`src/rtl/fifo_rd_stream.sv`:
```
// Read-side adapter for the FIFO block.
// Drains the FIFO through rd_en / buf_out and presents each word downstream on a
// valid/ready stream. A 2-entry holding buffer (head/tail) absorbs the FIFO's
// one-cycle read latency, so one word per cycle can flow with m_ready held high.
//
// Handshake: a word transfers on every rising edge where m_valid & m_ready.
// While m_valid is high and m_ready is low, m_valid stays high and m_data is held.
// m_valid never depends combinationally on m_ready.
module fifo_rd_stream #(
  parameter int WIDTH = 4,
  parameter int CNT_W = 8
) (
  input  logic             clk,
  input  logic             rst,
  input  logic             fifo_empty,
  output logic             fifo_rd_en,
  input  logic [WIDTH-1:0] fifo_dout,
  output logic             m_valid,
  output logic [WIDTH-1:0] m_data,
  input  logic             m_ready,
  output logic [CNT_W-1:0] pop_count,
  output logic [1:0]       dbg_occ,
  output logic             dbg_infl
);

  // Buffer occupancy; the encoding equals the number of words held.
  typedef enum logic [1:0] {
    OCC_EMPTY = 2'd0,
    OCC_ONE   = 2'd1,
    OCC_TWO   = 2'd2
  } occ_t;

  occ_t             occ_q, occ_d;
  logic             infl_q;
  logic [WIDTH-1:0] head_q, head_d;
  logic [WIDTH-1:0] tail_q, tail_d;
  logic             pop;
  logic             push;
  logic [2:0]       fill;

  assign pop     = m_valid & m_ready;
  assign push    = infl_q;
  assign m_valid = (occ_q != OCC_EMPTY);
  assign m_data  = head_q;

  // Slots committed after this edge: held words plus the in-flight word, minus the
  // word leaving now. pop implies occ >= 1, so this never underflows.
  assign fill = {1'b0, occ_q} + {2'b00, infl_q} - {2'b00, pop};

  // Issue a read only when the FIFO has data and a slot will be free for the result.
  assign fifo_rd_en = ~rst & ~fifo_empty & (fill < 3'd2);

  assign dbg_occ  = occ_q;
  assign dbg_infl = infl_q;

  // Next occupancy and buffer contents from push (captured read) and pop.
  always_comb begin
    occ_d  = occ_q;
    head_d = head_q;
    tail_d = tail_q;
    case (occ_q)
      OCC_EMPTY: begin
        if (push) begin
          occ_d  = OCC_ONE;
          head_d = fifo_dout;
        end
      end
      OCC_ONE: begin
        if (push && !pop) begin
          occ_d  = OCC_TWO;
          tail_d = fifo_dout;
        end else if (push && pop) begin
          head_d = fifo_dout;
        end else if (pop) begin
          occ_d = OCC_EMPTY;
        end
      end
      OCC_TWO: begin
        // No push can arrive here: a read is never issued with two slots committed.
        if (pop) begin
          occ_d  = OCC_ONE;
          head_d = tail_q;
        end
      end
      default: occ_d = OCC_EMPTY;
    endcase
  end

  // State registers; reset discards buffered and in-flight words.
  always_ff @(posedge clk) begin
    if (rst) begin
      occ_q     <= OCC_EMPTY;
      infl_q    <= 1'b0;
      head_q    <= '0;
      tail_q    <= '0;
      pop_count <= '0;
    end else begin
      occ_q  <= occ_d;
      infl_q <= fifo_rd_en;
      head_q <= head_d;
      tail_q <= tail_d;
      if (pop) begin
        pop_count <= pop_count + {{(CNT_W-1){1'b0}}, 1'b1};
      end
    end
  end

endmodule

```
`config.mk`:
```
export PLATFORM = asap7
export DESIGN_NAME = fifo_rd_stream
export DESIGN_NICKNAME = d
export VERILOG_FILES = /design/src/rtl/fifo_rd_stream.sv
export SDC_FILE = /design/constraint.sdc
export NUM_CORES = 1
export LEC_CHECK = 0
export BUFFER_PORTS_ARGS = -buffer_cell BUFx2_ASAP7_75t_R
export CAP_MARGIN = 20
export CELL_PAD_IN_SITES_DETAIL_PLACEMENT = 1
export CELL_PAD_IN_SITES_GLOBAL_PLACEMENT = 1
export CORE_ASPECT_RATIO = 0.6
export CORE_MARGIN = 1
export CORE_UTILIZATION = 37
export CORNER = BC
export CTS_CLUSTER_DIAMETER = 10
export DETAILED_ROUTE_END_ITERATION = 8
export HOLD_SLACK_MARGIN = 8.0
export PLACE_DENSITY_LB_ADDON = 0.1
export SYNTH_ARGS = -nofsm -noshare
export SYNTH_HDL_FRONTEND = slang
export SYNTH_SLANG_ARGS = --single-unit
```
`constraint.sdc`:
```
# times in ps, capacitances in fF
create_clock -name clk -period 160 [get_ports clk]
set_clock_uncertainty 10 [all_clocks]
set_input_delay 16 -clock clk [delete_from_list [all_inputs] [get_ports clk]]
set_output_delay 16 -clock clk [all_outputs]
set_load 3 [all_outputs]
```
==> metrics.txt, run 1 <==
crit-path max FO 2; Vias ~1,300; register area share after synthesis 0.378; largest net degree at the start of global routing 12; Initial DRC Count 25; final setup vio count 17; worst vdd ir about 4.7 mV; fin. max-slew vios 0; M4 WL approximately 28 um; Rel. slew slack 0.806; DIE AREA approximately 70 um^2; Yosys warning total 1; largest area contributor in the synthesized netlist DFFHQNx1; Worst Path Required ~130 ps; routability cong. 0.522; Crit. End Element primary output; I/O Buffers 24; CP delay by family, top flip-flops; failing checks negative setup slack; fin crit share 1.18; status finished, violations left; first-pass GRT wire length 583 um; TritonCTS clock tree built; post-route minimum period between 150 and 200 ps; DRT Pass-1 Iters 3; Main synth FF type DFFHQNx1; CP most frequent cell BUFx3; ant diodes 0; Setup crit start kind register; routed len/inst between 1.5 and 2 um; hold slack final approximately 11 ps; ratio of cells with drive above 1 in the final layout 0.536; Clk Latency, worst-skew pair 35 ps; Critical-path top delay cell DFFHQNx1; synthesis-to-finish area growth 44.7%; Syn Std Cell Area 14.7 um^2; final hold vios 0; Total GRT Usage 0.0680; #FFs+latches synth 19; detailed-placement wirelength estimate about 260 um; Max clock buf depth 2; synthesized area per cell roughly 0.13 um^2; clock root cell BUFx2; number of global-route vias before repair approximately 1,200; type of the most critical hold path in2reg; Overall Power about 0.36 mW; CTS Sinks 19; area share of the largest cell type after synthesis 0.378; Core ar. ~37 um^2; # DRC 0; most frequent cells in the layout BUFx2 (40), INVx1 (20), BUFx3 (19); Fmax about 5300 MHz; most common library cell in the layout ignoring fill and taps BUFx2; ranking of synthesized cells by area DFFHQNx1 (38%), AND3x1 (7.2%), INVx1 (6.3%); M2 Wirelength between 150 and 200 um; Synth cell types 29; Synth async-reset ratio 0; actual slew at the worst max-slew pin between 60 and 70 ps; Leakage 14.9 nW; cells along the critical path INVx2, BUFx3, OA21x2, OAI22x1, AND3x1, BUFx3; die width a little over 10 um; Final ANT Viol Nets 0; PwrDens 16,800 nW/um^2; routed vias/inst ~6.1; total congestion overflow 0; # IOs 25; Syn Nets ~120; unrepaired setup endpoints after global routing true; NumNets Final ~190; H-tree depth 1; std cell rows 17; M3 WL post-DR 174 um; slowest stage delay, CP between 40 and 50 ps; Worst Slack Setup Final -29.3 ps; drt total wl ~380 um; total clock buffers created by CTS 3; sum of buffers and inverters on the critical path 3; WP data arrival roughly 160 ps; Crit Path Category reg2out; Die Y roughly 6.9 um; initial core utilization 0.394; max-cap viol count 0; Post-Synthesis Cells 116; Reg clk slew, reported paths 25 ps
-- layout make-up --
| type | instances | area [um^2] |
|---|---|---|
| fill | 284 | 16.0 |
| multi-input combinational | 67 | 7.49 |
| timing repair buffer | 65 | 5.74 |
| sequential | 19 | 5.55 |
| inverter | 24 | 1.15 |
| tap | 34 | 0.991 |
| clock buffer | 4 | 0.292 |
-- registers in the layout, indices dropped and copies added, names as in the netlist --
signal / cells
pop_count: 8
tail_q: 4
dbg_occ: 2
dbg_infl: 1
m_data: 4
-- cell families after synthesis --
group / after synthesis / synth area share
AOI/OAI and AO/OA: 24 / 0.203
xor gates and xnor gates: 2 / 0.0219
buffers and inverters: 30 / 0.117
DFF: 19 / 0.378
and+or+nand+nor: 41 / 0.280
-- power by group --
| part | leakage, nW | total [mW] | internal (mW) | switching, mW |
|---|---|---|---|---|
| registers | 3.16 | 0.188 | 0.184 | 0.00382 |
| clock network | 0.174 | 0.0910 | 0.0335 | 0.0575 |
| logic | 11.6 | 0.0769 | 0.0421 | 0.0349 |
-- routing by layer --
layer / vias up / track usage / part of all wire
M3: 55 / 0.122 / 0.46
M4: 19 / 0.0273 / 0.074
M7: - / 0 / 0
M6: 0 / 0 / 0
M5: 0 / 0.0238 / 0.032
M1: 518 / - / -
M2: 698 / 0.160 / 0.43
-- path summary, 6_finish.rpt --
kind                            from                endpoint  slack (ps)  cells after the start
max          dbg_occ[1]$_SDFFE_PP0P_              fifo_rd_en         -29                      6
max reg2reg  dbg_occ[0]$_SDFFE_PP0P_  tail_q[3]$_SDFFE_PP0P_         -21                      6
min reg2reg   m_data[3]$_SDFFE_PP0P_  m_data[3]$_SDFFE_PP0P_          36                      2
min                          m_ready     dbg_infl$_SDFF_PP0_          11                      4
-- Yosys cell counts (all sizes together) (3+ instances only) --
| cell type | instances |
|---|---|
| NOR2 | 3 |
| AND2 | 3 |
| OA211 | 5 |
| OA21 | 3 |
| DFFHQN | 19 |
| OR3 | 10 |
| AND3 | 12 |
| BUF | 6 |
| AO221 | 4 |
| NAND2 | 6 |
| INV | 24 |
| AOI21 | 4 |
| AO21 | 4 |
-- stage by stage --
stage          worst slack (ps)  cells  TNS (ps)  cell area [um^2]  utilization
3_5_place_dp              -8.35    182     -84.5              18.2        0.489
3_3_place_gp              -5.90    182     -49.3              18.2        0.489
4_1_cts                   -28.4    208      -222              20.7        0.556
5_1_grt                   -35.3    213      -338              21.2        0.571
2_1_floorplan             -1.96    116     -4.17              14.8            -
6_report                  -29.3    213      -259              21.2        0.571
-- what timing repair did --
action                     4_1_cts  5_1_grt
setup buffers                    7        7
hold buffers                    15        0
hold endpoints to repair        14        0
gates resized for setup         19        3
setup endpoints to repair       14       19
pin swaps                       16       11
-- worst reg2reg max path: stages (launching register included) --
cell      delay (ps)
DFFHQNx1          45
BUFx3             20
BUFx3             14
BUFx6f            12
OR4x2             41
NAND2x1           15
OA211x2           20
(Power assumes the default switching activity.)
==> run 2, diff against run 1 <==
==> constraint.sdc (replaced) <==
# times in ps, capacitances in fF
create_clock -name clk -period 160 [get_ports clk]
set_clock_uncertainty 10 [all_clocks]
set_input_delay 24 -clock clk [delete_from_list [all_inputs] [get_ports clk]]
set_output_delay 24 -clock clk [all_outputs]
set_load 3 [all_outputs]
==> metrics.txt, run 2 (same netlist as run 1, synthesis figures left out) <==
clock root cell BUFx2; Vias 1,200; Crit Path Category reg2out; TritonCTS clock tree built; number of global-route vias before repair about 1,100; crit-path max FO 3; ant diodes 0; Fmax 5170 MHz; Reg with most FFs pop_count; fin crit share 1.21; FF+latch area about 5.5 um^2; worst slack at placement -10.2 ps; total congestion overflow 0; Worst Path Required 126 ps; NumNets Final 177; ratio of cells with drive above 1 in the final layout 0.500; die width between 10 and 15 um; drt total wl approximately 330 um; post-route minimum period 193 ps; failing checks negative setup slack; Critical-path top delay cell DFFHQNx1; type of the most critical hold path in2reg; Die Y slightly below 7 um; # DRC 0; max-cap viol count 0; routability cong. around 0.52; initial core utilization 0.394; WP data arrival 159 ps; final setup vio count 17; worst vdd ir about 4 mV; DIE AREA between 60 and 70 um^2; Rel. slew slack 0.806; H-tree depth 1; Worst Slack Setup Final -33.5 ps; most frequent cells in the layout BUFx2 (31), INVx1 (19), DFFHQNx1 (19); Total GRT Usage 0.0600; # IOs 25; Crit. End Element primary output; Initial DRC Count 33; CTS Sinks 19; cells along the critical path INVx1, OA21x2, OAI22x1, AND3x1, BUFx3; DRT Pass-1 Iters 2; routed vias/inst 5.94; Reg clk slew, reported paths about 25 ps; total clock buffers created by CTS 3; detailed-placement wirelength estimate ~250 um; Clk Latency, worst-skew pair roughly 34 ps; Setup TNS -182 ps; PwrDens between 15,000 and 20,000 nW/um^2; fillers 283; post-route cell area 20.3 um^2; max reg flops 8; std cell rows 17; Final ANT Viol Nets 0; unrepaired setup endpoints after global routing true; most common library cell in the layout ignoring fill and taps BUFx2; I/O Buffers 24; synthesis-to-finish area growth 38.6%; actual slew at the worst max-slew pin about 62 ps; Leakage 14.1 nW; Placement Cell Area 18.3 um^2; status finished, violations left; Non-Filler Instances roughly 200; area of the multi-input gates around 7.5 um^2; Setup crit start kind register; fin. max-slew vios 0; largest net degree at the start of global routing 12; slowest stage delay, CP 47 ps; placed insts around 180; routed len/inst between 1.5 and 2 um; final hold vios 0; Max clock buf depth 2; Core ar. ~37 um^2; first-pass GRT wire length 529 um; hold slack final 10.9 ps
## run 2: cell count changes in the layout (fill, tap and decap cells not counted), sizes merged
| cell | change |
|---|---|
| BUF | -11 |
## run 2: where the power goes
part	total [mW]	switching (mW)	internal, mW
Combinational	0.0716	0.0333	0.0382
Sequential	0.187	0.00339	0.184
Clock	0.0899	0.0564	0.0335
Total	0.349	0.0932	0.256
## run 2: layout make-up
class | count | area share
Timing Repair Buffer | 54 | 0.239
Multi-Input combinational cell | 67 | 0.368
Tap cell | 34 | 0.0488
Inverter | 24 | 0.0574
Clock buffer | 4 | 0.0143
Sequential cell | 19 | 0.273
## run 2: worst paths after layout
check | start | end | slack (ps) | cells past startpoint
worst max-delay path | dbg_occ[0]$_SDFFE_PP0P_ | fifo_rd_en | -33 | 5
worst min-delay path | rst | m_data[2]$_SDFFE_PP0P_ | 11 | 4
worst max register to register | dbg_occ[1]$_SDFFE_PP0P_ | pop_count[7]$_SDFFE_PP0P_ | -17 | 5
worst min register to register | m_data[3]$_SDFFE_PP0P_ | m_data[3]$_SDFFE_PP0P_ | 36 | 2
## run 2: worst max-delay path, delay by kind of cell (launching register included)
family | cells | cell delay (ps)
flops | 1 | 47
compound gates | 2 | 31
buf+inv | 2 | 27
simple gates | 1 | 19
## run 2: repair_timing
action                                  in CTS  in global routing
hold endpoints to repair                    10                  0
gates resized for setup                     12                 10
hold buffers                                 8                  0
pin swaps                                   12                  5
setup buffers                                5                  5
endpoints found under the setup margin      13                 20
## run 2: layer usage
layer | routed length [um] | GRT usage | share of wire
M4 | 26 | 0.0273 | 0.078
M2 | 151 | 0.153 | 0.45
M5 | 13 | 0.0207 | 0.039
M6 | 0 | 0 | 0
M7 | 0 | 0 | 0
M3 | 141 | 0.0958 | 0.42
## run 2: metrics by stage
step	power, mW	util
floorplan	0.234	-
global placement	0.253	0.493
detailed placement	0.254	0.493
CTS	0.349	0.536
global route	0.359	0.547
finish	0.349	0.547
==> run 3, diff against run 2 <==
- CORE_UTILIZATION: 37 -> 42
- clock period: 160 -> 200 ps (I/O delays scaled with it)
==> metrics.txt, run 3 (same netlist as run 1, synthesis figures left out) <==
worst vdd ir around 3.3 mV; Non-Filler Instances about 180; GRT busiest layer M2; ant diodes 0; R2R Setup Slk 14 ps; hold path depth 3; TritonCTS clock tree built; Core ar. between 30 and 40 um^2; final setup vio count 0; clock root cell BUFx2; I/O Buffers 24; area of the multi-input gates approximately 7.4 um^2; detailed-placement wirelength estimate approximately 230 um; Worst Path Required 160 ps; Setup crit start kind register; routed len/inst roughly 1.6 um; routability cong. around 0.52; M3 Resource Use GR 0.105; Reg clk slew, reported paths approximately 24 ps; Finished Core Util 0.554; HP Start rst; Placement Cell Area roughly 17 um^2; number of global-route vias before repair roughly 1,100; reg2reg end pop_count[7]$_SDFFE_PP0P_; DRT Pass-1 Iters 2; Final ANT Viol Nets 0; Fmax ~5000 MHz; Worst Reg-to-Reg Cells 6; Overall Power 0.266 mW; total clock buffers created by CTS 3; Leakage approximately 11 nW; Critical-path top delay cell DFFHQNx2; ratio of cells with drive above 1 in the final layout 0.440; most frequent cells in the layout BUFx2 (34), INVx1 (19), DFFHQNx1 (17); fin crit share 0.998; die width roughly 9.6 um; largest net degree at the start of global routing 11; status finished clean; synthesis-to-finish area growth 23.3%; actual slew at the worst max-slew pin ~50 ps; max reg flops 8; Total GRT Usage 0.0629; CTS Sinks 19; unrepaired setup endpoints after global routing true; M4 Use GR 0.0319; Hold Crit Endpoint m_data[1]$_SDFFE_PP0P_; hold slack final 9.07 ps; WP data arrival approximately 160 ps; initial core utilization 0.449; max-cap viol count 0; fillers 259; placed insts between 150 and 200; Clk Latency, worst-skew pair about 34 ps; PwrDens ~15,000 nW/um^2; # IOs 25; # DRC 0; post-route cell area between 15 and 20 um^2; type of the most critical hold path in2reg; H-tree depth 1; fin. max-slew vios 0; Die Y between 6 and 7 um; slowest stage delay, CP between 50 and 60 ps; Reg with most FFs pop_count; M2 usage 0.149; Vias between 1,000 and 1,500; DIE AREA between 60 and 70 um^2; Rel. slew slack 0.845; worst r2r src dbg_occ[0]$_SDFFE_PP0P_; Crit. End Element primary output; post-route minimum period approximately 200 ps; drt total wl approximately 300 um; Initial DRC Count 21; final hold vios 0; Max clock buf depth 2; routed vias/inst 6.25; FF+latch area 5.57 um^2; std cell rows 16; first-pass GRT wire length around 490 um; most common library cell in the layout ignoring fill and taps BUFx2; cells along the critical path INVx2, OA21x2, OAI22x1, AND3x1, BUFx3; NumNets Final 159; crit-path max FO 4; Crit Path Category reg2out; total congestion overflow 0
==> run 3: cell types whose count changed in the layout (fill, tap and decap cells not counted) <==
cell	previous run	this run
NOR2x1	2	3
DFFHQNx1	19	17
AND3x1	11	12
BUFx3	17	6
AND3x2	1	0
BUFx6f	8	0
BUFx2	31	34
NOR2x2	1	0
BUFx4f	2	0
DFFHQNx2	0	2
==> run 3: where the power goes <==
| part | switching (mW) | internal (mW) |
|---|---|---|
| sequential | 0.00344 | 0.147 |
| combinational | 0.0231 | 0.0210 |
| clock | 0.0444 | 0.0268 |
==> run 3: worst max path at each step <==
stage | start | end | slack (ps)
after floorplan | dbg_occ[1]$_SDFFE_PP0P_ | fifo_rd_en | 27
after global placement | dbg_occ[0]$_SDFFE_PP0P_ | pop_count[7]$_SDFFE_PP0P_ | 23
after detailed placement | dbg_occ[1]$_SDFFE_PP0P_ | tail_q[3]$_SDFFE_PP0P_ | 20
after CTS | dbg_occ[0]$_SDFFE_PP0P_ | fifo_rd_en | 0.6
after global routing | dbg_occ[0]$_SDFFE_PP0P_ | fifo_rd_en | -4
final | dbg_occ[0]$_SDFFE_PP0P_ | fifo_rd_en | 0.5
==> run 3: layout make-up <==
| class | instances | area share |
|---|---|---|
| tap | 32 | 0.0516 |
| timing repair buffer | 36 | 0.150 |
| clock buffer | 4 | 0.0161 |
| multi-input combinational | 67 | 0.410 |
| inverter | 24 | 0.0645 |
| sequential | 19 | 0.308 |
==> run 3: worst max-delay path, delay by kind of cell, from the launching register on <==
| kind | cells | cell delay (ps) |
|---|---|---|
| buf+inv | 2 | 24 |
| flops | 1 | 51 |
| simple gates | 1 | 20 |
| compound gates | 2 | 29 |
==> run 3: through the flow <==
stage                     setup slack [ps]  setup TNS [ps]
after global routing                 -4.42           -4.42
final                                0.482               0
after detailed placement              19.7               0
after floorplan                       27.4               0
after CTS                            0.618               0
after global placement                22.9               0
==> run 3: per-layer routing <==
layer / wire (um) / vias to the layer above
M1: - / 460
M6: 0 / 0
M5: 13 / 0
M3: 121 / 74
M4: 34 / 19
M7: 0 / -
M2: 127 / 584
==> run 3: repair_timing <==
item | CTS | global route
endpoints found under the setup margin | 1 | 1
hold buffers | 7 | 0
setup buffers | 2 | 0
resized for setup | 5 | 0
endpoints found under the hold margin | 10 | 0
